$ cat src/rtl/keypad_time_entry_if.sv
// Signal bundle between the keypad/timer side and keypad_time_entry.
// The master side drives key and timer status; the slave side drives the counter load/enable.
interface keypad_time_entry_if;
    logic        key_valid;
    logic [3:0]  key_code;
    logic        clear_key;
    logic        start_key;
    logic        timer_zero;
    logic [15:0] data;
    logic        loadn;
    logic        en;
    logic [2:0]  digits;
    logic        err;
    logic        done;

    modport master (
        output key_valid, key_code, clear_key, start_key, timer_zero,
        input  data, loadn, en, digits, err, done
    );

    modport slave (
        input  key_valid, key_code, clear_key, start_key, timer_zero,
        output data, loadn, en, digits, err, done
    );
endinterface

$ cat src/rtl/keypad_time_entry.sv
// Microwave cooking-time entry: collects BCD keys into an MM:SS buffer, validates on START,
// pulses a one-cycle load into the countdown chain and holds it enabled until zero or CLEAR.
module keypad_time_entry (
    input  logic              clk,
    input  logic              clrn,
    keypad_time_entry_if.slave bus
);
    localparam logic [1:0] ST_IDLE  = 2'd0;
    localparam logic [1:0] ST_ENTRY = 2'd1;
    localparam logic [1:0] ST_LOAD  = 2'd2;
    localparam logic [1:0] ST_RUN   = 2'd3;

    function automatic logic is_digit(input logic [3:0] code);
        return (code <= 4'd9);
    endfunction

    // Seconds tens must be a legal 0-5 digit and a zero time is never started.
    function automatic logic entry_ok(input logic [15:0] buf_v);
        return (buf_v[7:4] <= 4'd5) && (buf_v != 16'h0000);
    endfunction

    function automatic logic [15:0] shift_in(input logic [15:0] buf_v, input logic [3:0] d);
        return {buf_v[11:0], d};
    endfunction

    logic [1:0]  state_r;
    logic [1:0]  state_nxt_s;
    logic [15:0] buf_r;
    logic [15:0] buf_nxt_s;
    logic [2:0]  digits_r;
    logic [2:0]  digits_nxt_s;
    logic        loadn_r;
    logic        loadn_nxt_s;
    logic        en_r;
    logic        en_nxt_s;
    logic        err_r;
    logic        err_nxt_s;
    logic        done_r;
    logic        done_nxt_s;
    logic        digit_key_s;

    assign digit_key_s = bus.key_valid && is_digit(bus.key_code);

    // Next-state, buffer and pulse decode with clear > start > key priority.
    always_comb begin
        state_nxt_s  = state_r;
        buf_nxt_s    = buf_r;
        digits_nxt_s = digits_r;
        err_nxt_s    = 1'b0;
        done_nxt_s   = 1'b0;
        case (state_r)
            ST_IDLE: begin
                if (bus.clear_key || bus.start_key) begin
                    state_nxt_s = ST_IDLE;
                end else if (digit_key_s) begin
                    buf_nxt_s    = shift_in(16'h0000, bus.key_code);
                    digits_nxt_s = 3'd1;
                    state_nxt_s  = ST_ENTRY;
                end else begin
                    state_nxt_s = ST_IDLE;
                end
            end
            ST_ENTRY: begin
                if (bus.clear_key) begin
                    buf_nxt_s    = 16'h0000;
                    digits_nxt_s = 3'd0;
                    state_nxt_s  = ST_IDLE;
                end else if (bus.start_key) begin
                    if (entry_ok(buf_r)) begin
                        state_nxt_s = ST_LOAD;
                    end else begin
                        err_nxt_s = 1'b1;
                    end
                end else if (digit_key_s) begin
                    if (digits_r < 3'd4) begin
                        buf_nxt_s    = shift_in(buf_r, bus.key_code);
                        digits_nxt_s = digits_r + 3'd1;
                    end else begin
                        buf_nxt_s = buf_r;
                    end
                end else begin
                    state_nxt_s = ST_ENTRY;
                end
            end
            ST_LOAD: begin
                state_nxt_s = ST_RUN;
            end
            ST_RUN: begin
                // A simultaneous CLEAR suppresses the done pulse.
                if (bus.clear_key) begin
                    buf_nxt_s    = 16'h0000;
                    digits_nxt_s = 3'd0;
                    state_nxt_s  = ST_IDLE;
                end else if (bus.timer_zero) begin
                    buf_nxt_s    = 16'h0000;
                    digits_nxt_s = 3'd0;
                    done_nxt_s   = 1'b1;
                    state_nxt_s  = ST_IDLE;
                end else begin
                    state_nxt_s = ST_RUN;
                end
            end
            default: begin
                buf_nxt_s    = 16'h0000;
                digits_nxt_s = 3'd0;
                state_nxt_s  = ST_IDLE;
            end
        endcase
        loadn_nxt_s = (state_nxt_s != ST_LOAD);
        en_nxt_s    = (state_nxt_s == ST_RUN);
    end

    // State and output registers; reset forces the counters out of load and run at once.
    always_ff @(posedge clk or negedge clrn) begin
        if (!clrn) begin
            state_r  <= ST_IDLE;
            buf_r    <= 16'h0000;
            digits_r <= 3'd0;
            loadn_r  <= 1'b1;
            en_r     <= 1'b0;
            err_r    <= 1'b0;
            done_r   <= 1'b0;
        end else begin
            state_r  <= state_nxt_s;
            buf_r    <= buf_nxt_s;
            digits_r <= digits_nxt_s;
            loadn_r  <= loadn_nxt_s;
            en_r     <= en_nxt_s;
            err_r    <= err_nxt_s;
            done_r   <= done_nxt_s;
        end
    end

    assign bus.data   = buf_r;
    assign bus.digits = digits_r;
    assign bus.loadn  = loadn_r;
    assign bus.en     = en_r;
    assign bus.err    = err_r;
    assign bus.done   = done_r;

    keypad_time_entry_chk u_chk (
        .clk    (clk),
        .clrn   (clrn),
        .loadn  (loadn_r),
        .en     (en_r),
        .err    (err_r),
        .done   (done_r),
        .digits (digits_r)
    );
endmodule

// Protocol invariants on the counter-side outputs.
module keypad_time_entry_chk (
    input logic       clk,
    input logic       clrn,
    input logic       loadn,
    input logic       en,
    input logic       err,
    input logic       done,
    input logic [2:0] digits
);
    a_err_done_excl: assert property (@(posedge clk) disable iff (!clrn) !(err && done));
    a_digits_max:    assert property (@(posedge clk) disable iff (!clrn) digits <= 3'd4);
    a_load_single:   assert property (@(posedge clk) disable iff (!clrn) !loadn |=> loadn);
    a_load_to_run:   assert property (@(posedge clk) disable iff (!clrn) !loadn |=> en);
    a_load_not_run:  assert property (@(posedge clk) disable iff (!clrn) !(en && !loadn));
    a_done_pulse:    assert property (@(posedge clk) disable iff (!clrn) done |=> !done);
endmodule

$ cat src/flat_wrapper.sv
// flat-port wrapper written by rule: the top's interface ports become plain ports
module keypad_time_entry_flat 
  (clk, clrn, bus_key_valid, bus_key_code, bus_clear_key, bus_start_key, bus_timer_zero, bus_data, bus_loadn, bus_en, bus_digits, bus_err, bus_done);
  keypad_time_entry_if bus_i ();
  input  logic clk;
  input  logic clrn;
  input wire logic [$bits(bus_i.key_valid)-1:0] bus_key_valid;
  input wire logic [$bits(bus_i.key_code)-1:0] bus_key_code;
  input wire logic [$bits(bus_i.clear_key)-1:0] bus_clear_key;
  input wire logic [$bits(bus_i.start_key)-1:0] bus_start_key;
  input wire logic [$bits(bus_i.timer_zero)-1:0] bus_timer_zero;
  output wire logic [$bits(bus_i.data)-1:0] bus_data;
  output wire logic [$bits(bus_i.loadn)-1:0] bus_loadn;
  output wire logic [$bits(bus_i.en)-1:0] bus_en;
  output wire logic [$bits(bus_i.digits)-1:0] bus_digits;
  output wire logic [$bits(bus_i.err)-1:0] bus_err;
  output wire logic [$bits(bus_i.done)-1:0] bus_done;
  assign bus_i.key_valid = bus_key_valid;
  assign bus_i.key_code = bus_key_code;
  assign bus_i.clear_key = bus_clear_key;
  assign bus_i.start_key = bus_start_key;
  assign bus_i.timer_zero = bus_timer_zero;
  assign bus_data = bus_i.data;
  assign bus_loadn = bus_i.loadn;
  assign bus_en = bus_i.en;
  assign bus_digits = bus_i.digits;
  assign bus_err = bus_i.err;
  assign bus_done = bus_i.done;
  keypad_time_entry u_core (.clk(clk), .clrn(clrn), .bus(bus_i));
endmodule
$ cat config.mk
export PLATFORM = asap7
export DESIGN_NAME = keypad_time_entry_flat
export DESIGN_NICKNAME = d
export VERILOG_FILES = /design/src/rtl/keypad_time_entry_if.sv /design/src/rtl/keypad_time_entry.sv /design/src/flat_wrapper.sv
export SDC_FILE = /design/constraint.sdc
export NUM_CORES = 1
export LEC_CHECK = 0
export ABC_AREA = 1
export BUFFER_PORTS_ARGS = -buffer_cell BUFx4_ASAP7_75t_R
export CORE_MARGIN = 1
export CORE_UTILIZATION = 59
export CORNER = BC
export CTS_BUF_LIST = BUFx4_ASAP7_75t_R
export CTS_CLUSTER_SIZE = 20
export DETAILED_ROUTE_END_ITERATION = 8
export GPL_TIMING_DRIVEN = 0
export PLACE_DENSITY = 0.84
export SYNTH_ARGS = -nofsm -noshare
export SYNTH_HDL_FRONTEND = slang
export SYNTH_SLANG_ARGS = --single-unit
export TNS_END_PERCENT = 100
$ cat constraint.sdc
# times in ps, capacitances in fF
create_clock -name clk -period 270 [get_ports clk]
set_clock_uncertainty 15 [all_clocks]
set_input_delay 27 -clock clk [delete_from_list [all_inputs] [get_ports clk]]
set_output_delay 27 -clock clk [all_outputs]
set_load 5 [all_outputs]
==> impl_metrics.py, run 1 <==
metrics = {
    "power": {
        "vdd_drop_max_uv": 5030,
        "leakagePower_nw": 18.0,
        "power.density_mw_per_mm2": 20300,
    },
    "timing": {
        "fin_setup_tns_ps": 0,
        "tightestPinTransition_ps": 82.6,
        "fin_crit_ps": 224,
        "slew-limit-headroom": 0.742,
        "rsz0062_at_grt": "false",
        "setup_viol": 0,
        "hold_viol_final": 0,
        "fin_crit_sh": 0.830,
        "whs_ps": 0.794,
        "fmax_mhz": 4460,
        "final-max-slew-violation-count": 0,
    },
    "worst_setup_path": {
        "cp_max_fo": 10,
        "crit_required_ps": 283,
        "r2r-end": "u_core.bus.data[10]$_DFFE_PN0P_",
        "arrival_ps": 237,
        "cp_cell_sequence": "INVx2 > NOR2x2 > NAND2x2 > OAI21x1 > INVx3 > BUFx4f > OAI21x1 > NAND2x2",
        "critPathMaxStageDelay_ps": 56,
        "r2r_start": "u_core.state_r[1]$_DFF_PN0_",
        "reg2reg_depth": 8,
        "start_kind": "flip-flop",
        "cp-startpoint": "u_core.state_r[1]$_DFF_PN0_",
        "worstSetupEndpoint": "u_core.bus.data[10]$_DFFE_PN0P_",
        "r2r_slack_ps": 46,
        "endpoint_kind": "flip-flop",
        "setup.worst_path.class": "flip-flop to flip-flop",
        "cpMaxStageDelayCell": "DFFASRHQNx1",
    },
    "die": {
        "start_util": 0.618,
        "core_um2": 43.0,
        "die_area_um2": 75.9,
        "die_height_um": 8.71,
        "row_count": 24,
        "fp.dieW_um": 8.71,
        "ios": 33,
    },
    "logic_synthesis": {
        "yosysMostFrequentCell": "INVx1",
        "synth.largest_area_cell": "DFFASRHQNx1",
        "synth_warnings": 1,
        "synth_top_cells_by_count": "INVx1, DFFASRHQNx1, OAI21x1, NAND2x1, NAND3x1",
        "ys_top_cells_by_area": "DFFASRHQNx1, NAND3x1, OAI21x1, NAND2x1, NAND2x2",
        "synth-main-ff-cell": "DFFASRHQNx1",
        "synth_async_sr_flop_share": 1.00,
        "avgSynthCellArea_um2": 0.137,
        "synth_top_area_frac": 0.357,
        "yosysSeqAreaShare": 0.357,
        "synth.ff_latch_count": 25,
        "synth_cells": 194,
        "netlist_area_um2": 26.6,
        "yosysUniqueCellTypes": 23,
    },
    "clock_network": {
        "cts_root_buf": "BUFx4",
        "h-tree-depth": 1,
        "clock_path_buffers": 2,
        "cts_tree": "done",
        "clk_pin_slew_worst_paths_ps": 19,
        "cts-buffers-inserted": 3,
        "clk_latency_ps": 41,
        "clock_sinks": 25,
    },
    "grt": {
        "grt.total_usage": 0.0784,
        "gr-total-overflow": 0,
        "grt_max_degree": 26,
        "grt_pass1_wl_um": 772,
        "first_global_vias": 1738,
    },
    "finish": {
        "antenna_cells": 0,
        "drive_above_1_share": 0.305,
        "seq_area_um2": 9.48,
        "multi_input_area_um2": 14.0,
        "fillers": 245,
        "instances_no_fill": 307,
        "syn_to_final_growth_pct": 24.4,
        "nets": 270,
        "design_area_um2": 33.1,
    },
    "place": {
        "hpwl_um": 356,
        "dp_cells": 298,
        "portBuffers": 32,
        "gp_congestion": 0.488,
        "dpl-instance-area_um2": 32.3,
    },
    "routing": {
        "drtIter0Drc": 29,
        "antenna_left": 0,
        "wirelength_um": 455,
        "via_per_inst": 5.74,
        "via_count": 1763,
        "wire_per_inst_um": 1.48,
        "drc_errors": 0,
        "drt_first_pass_iters": 3,
    },
    "run_status": {
        "outcome": "finished, final reports clean",
    },
    "worst_hold_path": {
        "hold_path_class": "input pin to flip-flop",
    },
    "job": {
        "cap_violations": 0,
    },
}
sequential cells by signal, summed over array words and instances (netlist names):
register	count
u_core.bus.loadn	1
u_core.bus.digits	3
u_core.state_r	2
u_core.bus.data	16
u_core.bus.en	1
u_core.bus.done	1
u_core.bus.err	1
placed cells by master (no fill, tap or decap), types with 2 or more instances in the layout:
cell         instances
NOR2x1              10
OA21x2               5
DFFASRHQNx1         25
NAND2x1             21
INVx1               33
AND2x2               3
OAI21x1             25
INVx2                2
BUFx6f               4
NAND3x1             21
XOR2x2               2
AND3x1              14
AOI21x1              3
TIEHIx1             25
NAND2x2             12
BUFx4f               2
BUFx4               36
BUFx2                8
AO21x1               3
how the worst min path moves through the flow:
| stage | start | end | slack, ps | cells after the start |
|---|---|---|---|---|
| 2_1_floorplan | clrn | u_core.bus.loadn$_DFF_PN1_ | -14 | 0 |
| 3_3_place_gp | clrn | u_core.bus.data[8]$_DFFE_PN0P_ | 21 | 1 |
| 3_5_place_dp | clrn | u_core.bus.data[8]$_DFFE_PN0P_ | 21 | 1 |
| 4_1_cts | bus_start_key | u_core.state_r[0]$_DFF_PN0_ | 0.05 | 4 |
| 5_1_grt | bus_start_key | u_core.state_r[0]$_DFF_PN0_ | 1 | 4 |
| 6_report | bus_start_key | u_core.state_r[0]$_DFF_PN0_ | 0.8 | 4 |
critical path: cells and delay by family (launching register included):
family / cells / cell delay [ps]
AND/OR/NAND/NOR: 3 / 45
buffers and inverters: 3 / 64
AO/OA/AOI/OAI: 2 / 25
flip-flops: 1 / 56
report_power, final:
part           leakage [nW]  total [mW]  switching, mW  internal [mW]
combinational          15.1       0.425          0.267          0.158
clock                 0.304      0.0783         0.0427         0.0356
sequential             2.62       0.169         0.0253          0.143
total                  18.0       0.672          0.335          0.337
through the flow:
| step | utilization | worst slack, ps | power (mW) |
|---|---|---|---|
| floorplan | - | 64.5 | 0.514 |
| global placement | 0.750 | 51.0 | 0.594 |
| detailed placement | 0.750 | 49.7 | 0.598 |
| CTS | 0.768 | 46.5 | 0.676 |
| global route | 0.768 | 38.1 | 0.695 |
| finish | 0.768 | 45.9 | 0.672 |
cell families (layout without fill, tap and decap cells):
| group | Yosys count | after routing | share of synthesized area |
|---|---|---|---|
| and+or+nand+nor | 83 | 83 | 0.364 |
| buffers and inverters | 47 | 88 | 0.114 |
| AOI/OAI and AO/OA | 36 | 36 | 0.152 |
| DFF | 25 | 25 | 0.357 |
| xor gates and xnor gates | 2 | 2 | 0.0121 |
| other | 1 | 25 | 0.00165 |
layout make-up:
| class | count | share of cell area |
|---|---|---|
| sequential | 25 | 0.287 |
| buffer | 10 | 0.0392 |
| inverter | 37 | 0.0525 |
| clock buffer | 4 | 0.0123 |
| multi-input combinational | 121 | 0.424 |
| tap | 48 | 0.0423 |
| tie | 25 | 0.0331 |
| timing repair buffer | 37 | 0.110 |
metal layers:
metal / vias up / global-route usage / wire (um)
M1: 710 / - / -
M2: 946 / 0.162 / 157
M3: 82 / 0.166 / 237
M4: 25 / 0.0216 / 38
M5: 0 / 0.0288 / 21
M6: 0 / 0 / 0
M7: - / 0 / 0
repair_timing:
item | CTS | global route
hold buffers | 5 | 0
hold endpoints to repair | 26 | 0
setup buffers | 0 | 0
setup endpoints to repair | 0 | 0
gates resized for setup | 0 | 0
Note: power is estimated with default switching activity, not from simulation.
==> inputs of run 2 (changes only) <==
--- a/config.mk
+++ b/config.mk
@@ -8,13 +8,13 @@
 export ABC_AREA = 1
 export BUFFER_PORTS_ARGS = -buffer_cell BUFx4_ASAP7_75t_R
 export CORE_MARGIN = 1
-export CORE_UTILIZATION = 59
+export CORE_UTILIZATION = 53
 export CORNER = BC
 export CTS_BUF_LIST = BUFx4_ASAP7_75t_R
 export CTS_CLUSTER_SIZE = 20
 export DETAILED_ROUTE_END_ITERATION = 8
 export GPL_TIMING_DRIVEN = 0
-export PLACE_DENSITY = 0.84
+export PLACE_DENSITY = 0.8
 export SYNTH_ARGS = -nofsm -noshare
 export SYNTH_HDL_FRONTEND = slang
 export SYNTH_SLANG_ARGS = --single-unit
==> constraint.sdc (replaced) <==
# times in ps, capacitances in fF
create_clock -name clk -period 190 [get_ports clk]
set_clock_uncertainty 15 [all_clocks]
set_input_delay 19 -clock clk [delete_from_list [all_inputs] [get_ports clk]]
set_output_delay 19 -clock clk [all_outputs]
set_load 5 [all_outputs]
==> run 2 against run 1 <==
The run now ends with negative setup slack unresolved. Count of clock-buffer cells in the layout stayed put. Worst setup slack worse by 50 ps. Wire length is 11% higher. Sequential cell count stayed put. Register-to-register slack worse by 50 ps. Sequential power is 40% higher. Worst hold slack worse by 0.30 ps. Power is 57% higher. Non-clock buffer count is 25 higher. Via count is 11% higher. Critical endpoint is now u_core.bus.data[15]$_DFFE_PN0P_. Highest routed layer unchanged.
==> impl_metrics.py, run 2 (synthesis results as in run 1) <==
metrics = {
    "run_status": {
        "outcome": "complete, but fails checks",
        "violations": "negative setup slack",
    },
    "power": {
        "leakagePower_nw": 21.2,
        "switching_share": 0.471,
        "p_sw_uw": 499,
        "total_power_mw": 1.06,
        "power.share.clock": 0.103,
        "power.density_mw_per_mm2": 29400,
        "pwr-share-seq": 0.224,
        "vdd_drop_max_uv": 6510,
        "internal_power_uw": 560,
        "combPwrFrac": 0.673,
    },
    "worst_setup_path": {
        "reg2reg_depth": 8,
        "path_depth": 8,
        "start_kind": "flip-flop",
        "cpMaxStageDelayCell": "DFFASRHQNx1",
        "arrival_ps": 206,
        "cp_cell_sequence": "BUFx3 > NOR2x1 > AND2x2 > AOI21x1 > BUFx6f > BUFx12f > NAND3x1 > NAND2x2",
        "timing.critical_path.buf_inv": 3,
        "endpoint_kind": "flip-flop",
        "cp_top_family": "buffers and inverters",
        "critPathMaxStageDelay_ps": 46,
        "setup.worst_path.class": "flip-flop to flip-flop",
        "crit_required_ps": 203,
        "cp_max_fo": 10,
    },
    "grt": {
        "grt.total_usage": 0.0759,
        "grt_pass1_wl_um": 776,
        "grt_max_degree": 26,
        "gr-total-overflow": 0,
        "first_global_vias": 1840,
    },
    "timing": {
        "rsz0062_at_grt": "true",
        "whs_ps": 0.498,
        "fmax_mhz": 5160,
        "final-max-slew-violation-count": 0,
        "slew-limit-headroom": 0.750,
        "hold_viol_final": 0,
        "fin_crit_sh": 1.02,
        "fin_setup_tns_ps": -33.4,
        "tightestPinTransition_ps": 80.0,
        "setup_viol": 15,
        "fin_ws_ps": -3.67,
        "fin_crit_ps": 194,
    },
    "clock_network": {
        "clock_sinks": 25,
        "clk_latency_ps": 40,
        "cts_root_buf": "BUFx4",
        "cts-buffers-inserted": 3,
        "cts_tree": "done",
        "clk_pin_slew_worst_paths_ps": 19,
        "h-tree-depth": 1,
        "clock_path_buffers": 2,
    },
    "place": {
        "hpwl_um": 349,
        "dpl-instance-area_um2": 32.4,
        "portBuffers": 32,
        "dp_cells": 300,
        "gp_congestion": 0.492,
    },
    "die": {
        "row_count": 25,
        "ios": 33,
        "start_util": 0.561,
        "core_um2": 47.4,
        "die_height_um": 9.08,
        "fp.dieW_um": 9.08,
        "die_area_um2": 82.5,
    },
    "routing": {
        "via_count": 1962,
        "wire_per_inst_um": 1.51,
        "via_per_inst": 5.87,
        "antenna_left": 0,
        "drtIter0Drc": 11,
        "drt_first_pass_iters": 3,
        "wirelength_um": 506,
        "drc_errors": 0,
    },
    "worst_hold_path": {
        "hold_path_class": "input pin to asynchronous set/reset pin",
    },
    "finish": {
        "final_cell_mix": "BUFx4, INVx1, OAI21x1, DFFASRHQNx1, TIEHIx1",
        "largest_register_ffs": 16,
        "design_area_um2": 36.0,
        "syn_to_final_growth_pct": 35.4,
        "final_common_cell": "BUFx4",
        "drive_above_1_share": 0.370,
        "instances_no_fill": 334,
        "antenna_cells": 0,
        "nets": 295,
    },
    "job": {
        "cap_violations": 0,
    },
}
==> run 2: path summary, 6_finish.rpt <==
kind                       slack [ps]                           start                               to
setup / recovery                   -4     u_core.state_r[1]$_DFF_PN0_  u_core.bus.data[15]$_DFFE_PN0P_
min in group clk                    4                   bus_start_key      u_core.state_r[0]$_DFF_PN0_
max in group asynchronous         119                            clrn       u_core.bus.loadn$_DFF_PN1_
hold / removal                    0.5                            clrn   u_core.bus.data[8]$_DFFE_PN0P_
hold reg to reg                    37  u_core.bus.data[4]$_DFFE_PN0P_   u_core.bus.data[4]$_DFFE_PN0P_
setup reg to reg                   -4     u_core.state_r[1]$_DFF_PN0_  u_core.bus.data[15]$_DFFE_PN0P_
==> run 2: power groups by stage <==
stage | combinational, mW | sequential [mW] | clock (mW)
floorplan | 0.493 | 0.241 | 0
global placement | 0.603 | 0.243 | 0
detailed placement | 0.606 | 0.245 | 0
CTS | 0.664 | 0.238 | 0.110
global route | 0.737 | 0.240 | 0.116
finish | 0.712 | 0.237 | 0.109
==> run 2: repair_timing <==
| action | 4_1_cts | 5_1_grt |
|---|---|---|
| setup endpoints to repair | 19 | 19 |
| endpoints found under the hold margin | 33 | 0 |
| resized for setup | 2 | 8 |
| setup buffers | 9 | 8 |
| pin swaps | 2 | 27 |
| hold buffers | 11 | 0 |
| cloned | 0 | 2 |
==> run 2: routing by layer <==
metal	wire length, um	vias up	global-route usage
M1	-	760	-
M2	176	1063	0.157
M3	266	116	0.166
M4	45	23	0.0212
M5	18	0	0.0227
M6	0	0	0
M7	0	-	0
==> run 2: worst reg2reg max path: cells and delay by family, from the launching register on <==
| kind | cells | stage delay [ps] |
|---|---|---|
| and+or+nand+nor | 4 | 54 |
| buffers and inverters | 3 | 53 |
| DFF | 1 | 46 |
| AOI/OAI and AO/OA | 1 | 13 |
==> run 2: stage by stage <==
stage	util	setup WS (ps)
final	0.759	-3.67
after detailed placement	0.683	-26.0
after floorplan	-	-11.8
after global routing	0.759	-7.38
after CTS	0.734	-0.639
after global placement	0.683	-24.4
==> run 2: layout make-up <==
| type | count | area (um2) |
|---|---|---|
| clock buffer | 4 | 0.408 |
| sequential | 25 | 9.48 |
| timing repair buffer | 62 | 6.15 |
| tie | 25 | 1.09 |
| inverter | 37 | 1.76 |
| buffer | 10 | 1.60 |
| fill | 257 | 11.4 |
| tap | 50 | 1.46 |
| multi-input combinational | 121 | 14.0 |
==> inputs of run 3 (changes only) <==
--- a/config.mk
+++ b/config.mk
@@ -13,7 +13,6 @@
 export CTS_BUF_LIST = BUFx4_ASAP7_75t_R
 export CTS_CLUSTER_SIZE = 20
 export DETAILED_ROUTE_END_ITERATION = 8
-export GPL_TIMING_DRIVEN = 0
 export PLACE_DENSITY = 0.8
 export SYNTH_ARGS = -nofsm -noshare
 export SYNTH_HDL_FRONTEND = slang
==> run 3 against run 2 <==
Worst setup slack improved by 7.8 ps. Largest cell class unchanged. The run ends with negative hold slack unresolved. Largest power group unchanged. Critical path depth did not move. Power fell by 9.2%.
==> impl_metrics.py, run 3 (synthesis results as in run 1) <==
metrics = {
    "grt": {
        "grt_pass1_wl_um": 777,
        "gr-total-overflow": 0,
        "grt.total_usage": 0.0763,
        "first_global_vias": 1805,
        "grt_max_degree": 26,
    },
    "routing": {
        "drt_first_pass_iters": 5,
        "wire_per_inst_um": 1.49,
        "drc_errors": 0,
        "wirelength_um": 476,
        "via_per_inst": 5.69,
        "antenna_left": 0,
        "via_count": 1815,
        "drtIter0Drc": 22,
    },
    "place": {
        "portBuffers": 32,
        "gp_congestion": 0.515,
        "dp_slack_ps": 1.14,
        "hpwl_um": 370,
        "dpl-instance-area_um2": 32.4,
    },
    "timing": {
        "slew-limit-headroom": 0.741,
        "hold_viol_final": 5,
        "fin_setup_tns_ps": 0,
        "whs_ps": -0.391,
        "fmax_mhz": 5380,
        "fin_crit_ps": 186,
        "rsz0062_at_grt": "true",
        "fin_crit_sh": 0.979,
        "tightestPinTransition_ps": 82.8,
        "fin_ws_ps": 4.08,
        "setup_viol": 0,
        "final-max-slew-violation-count": 0,
    },
    "worst_setup_path": {
        "setup.worst_path.class": "flip-flop to flip-flop",
        "cp-startpoint": "u_core.state_r[0]$_DFF_PN0_",
        "endpoint_kind": "flip-flop",
        "arrival_ps": 199,
        "crit_required_ps": 203,
        "cp_max_fo": 6,
        "r2r_start": "u_core.state_r[0]$_DFF_PN0_",
        "start_kind": "flip-flop",
    },
    "finish": {
        "drive_above_1_share": 0.335,
        "syn_to_final_growth_pct": 27.7,
        "final_common_cell": "BUFx4",
        "fillers": 251,
        "final_cell_mix": "BUFx4, INVx1, OAI21x1, DFFASRHQNx1, TIEHIx1",
        "nets": 280,
        "design_area_um2": 33.9,
        "antenna_cells": 0,
        "largest_register_ffs": 16,
    },
    "clock_network": {
        "clock_path_buffers": 2,
        "h-tree-depth": 1,
        "clk_latency_ps": 41,
        "cts_root_buf": "BUFx4",
        "clock_sinks": 25,
        "clk_pin_slew_worst_paths_ps": 20,
        "cts_tree": "done",
        "cts-buffers-inserted": 3,
    },
    "power": {
        "pwr-share-seq": 0.248,
        "vdd_drop_max_uv": 7580,
        "p_sw_uw": 485,
        "leakagePower_nw": 18.8,
        "switching_share": 0.504,
        "power.density_mw_per_mm2": 28300,
        "internal_power_uw": 477,
        "combPwrFrac": 0.645,
        "total_power_uw": 961,
        "power.share.clock": 0.107,
    },
    "die": {
        "core_um2": 47.4,
        "die_height_um": 9.08,
        "die_area_um2": 82.5,
        "row_count": 25,
        "start_util": 0.561,
        "ios": 33,
        "fp.dieW_um": 9.08,
    },
    "job": {
        "cap_violations": 0,
    },
    "run_status": {
        "outcome": "complete, but fails checks",
        "violations": "negative hold slack",
    },
    "worst_hold_path": {
        "hold_path_class": "input pin to asynchronous set/reset pin",
    },
}
[run 3: changes by cell type in the layout (fill, tap and decap cells not counted), sizes merged]
cell  delta
BUF     -16
INV      +1
[run 3: cell type report]
| class | instances | area, um2 | area share |
|---|---|---|---|
| Inverter | 37 | 1.76 | 0.0520 |
| Sequential cell | 25 | 9.48 | 0.279 |
| Clock buffer | 3 | 0.306 | 0.00902 |
| Multi-Input combinational cell | 121 | 14.1 | 0.415 |
| Tap cell | 50 | 1.46 | 0.0430 |
| Timing Repair Buffer | 57 | 5.70 | 0.168 |
| Tie cell | 25 | 1.09 | 0.0322 |
| Clock inverter | 1 | 0.0583 | 0.00172 |
[run 3: repair_timing]
action | in CTS | in global routing
endpoints found under the setup margin | 7 | 19
setup buffers | 0 | 2
hold endpoints to repair | 33 | 0
pin swaps | 1 | 3
hold buffers | 11 | 0
gates cloned | 0 | 0
resized for setup | 1 | 3
[run 3: power by group through the flow]
stage	registers [mW]	logic, mW	clock network (mW)
CTS	0.243	0.604	0.104
floorplan	0.241	0.493	0
global placement	0.247	0.594	0
detailed placement	0.248	0.597	0
finish	0.238	0.620	0.103
global route	0.240	0.645	0.109
[run 3: stage by stage]
step           instances   util
3_3_place_gp         302  0.684
3_5_place_dp         302  0.684
6_report             319  0.716
5_1_grt              319  0.716
4_1_cts              317  0.709
2_1_floorplan        218      -
[run 3: worst max-delay path: stages, from the launching register on]
cell         delay [ps]
DFFASRHQNx1          45
BUFx6f               18
INVx5                 5
AND3x4               20
OAI21x1              11
NAND2x2              17
BUFx6f               18
OAI21x1              10
NAND2x2              11
[run 3: final timing paths]
path | depth (start not counted) | slack, ps | end
worst max-delay path | 8 | 4 | u_core.bus.data[15]$_DFFE_PN0P_
worst min-delay path | 3 | -0.4 | u_core.bus.data[5]$_DFFE_PN0P_
worst max register to register | 8 | 4 | u_core.bus.data[15]$_DFFE_PN0P_
worst min register to register | 3 | 36 | u_core.bus.data[13]$_DFFE_PN0P_
max in group asynchronous | 3 | 118 | u_core.bus.loadn$_DFF_PN1_
min in group clk | 5 | 2 | u_core.state_r[0]$_DFF_PN0_
[run 3: routing by layer]
layer | part of all wire | vias to the layer above | global-route usage | wire, um
M1 | - | 730 | - | -
M2 | 0.34 | 955 | 0.157 | 160
M3 | 0.52 | 107 | 0.165 | 248
M4 | 0.099 | 23 | 0.0222 | 47
M5 | 0.042 | 0 | 0.0249 | 20
M6 | 0 | 0 | 0 | 0
M7 | 0 | - | 0 | 0
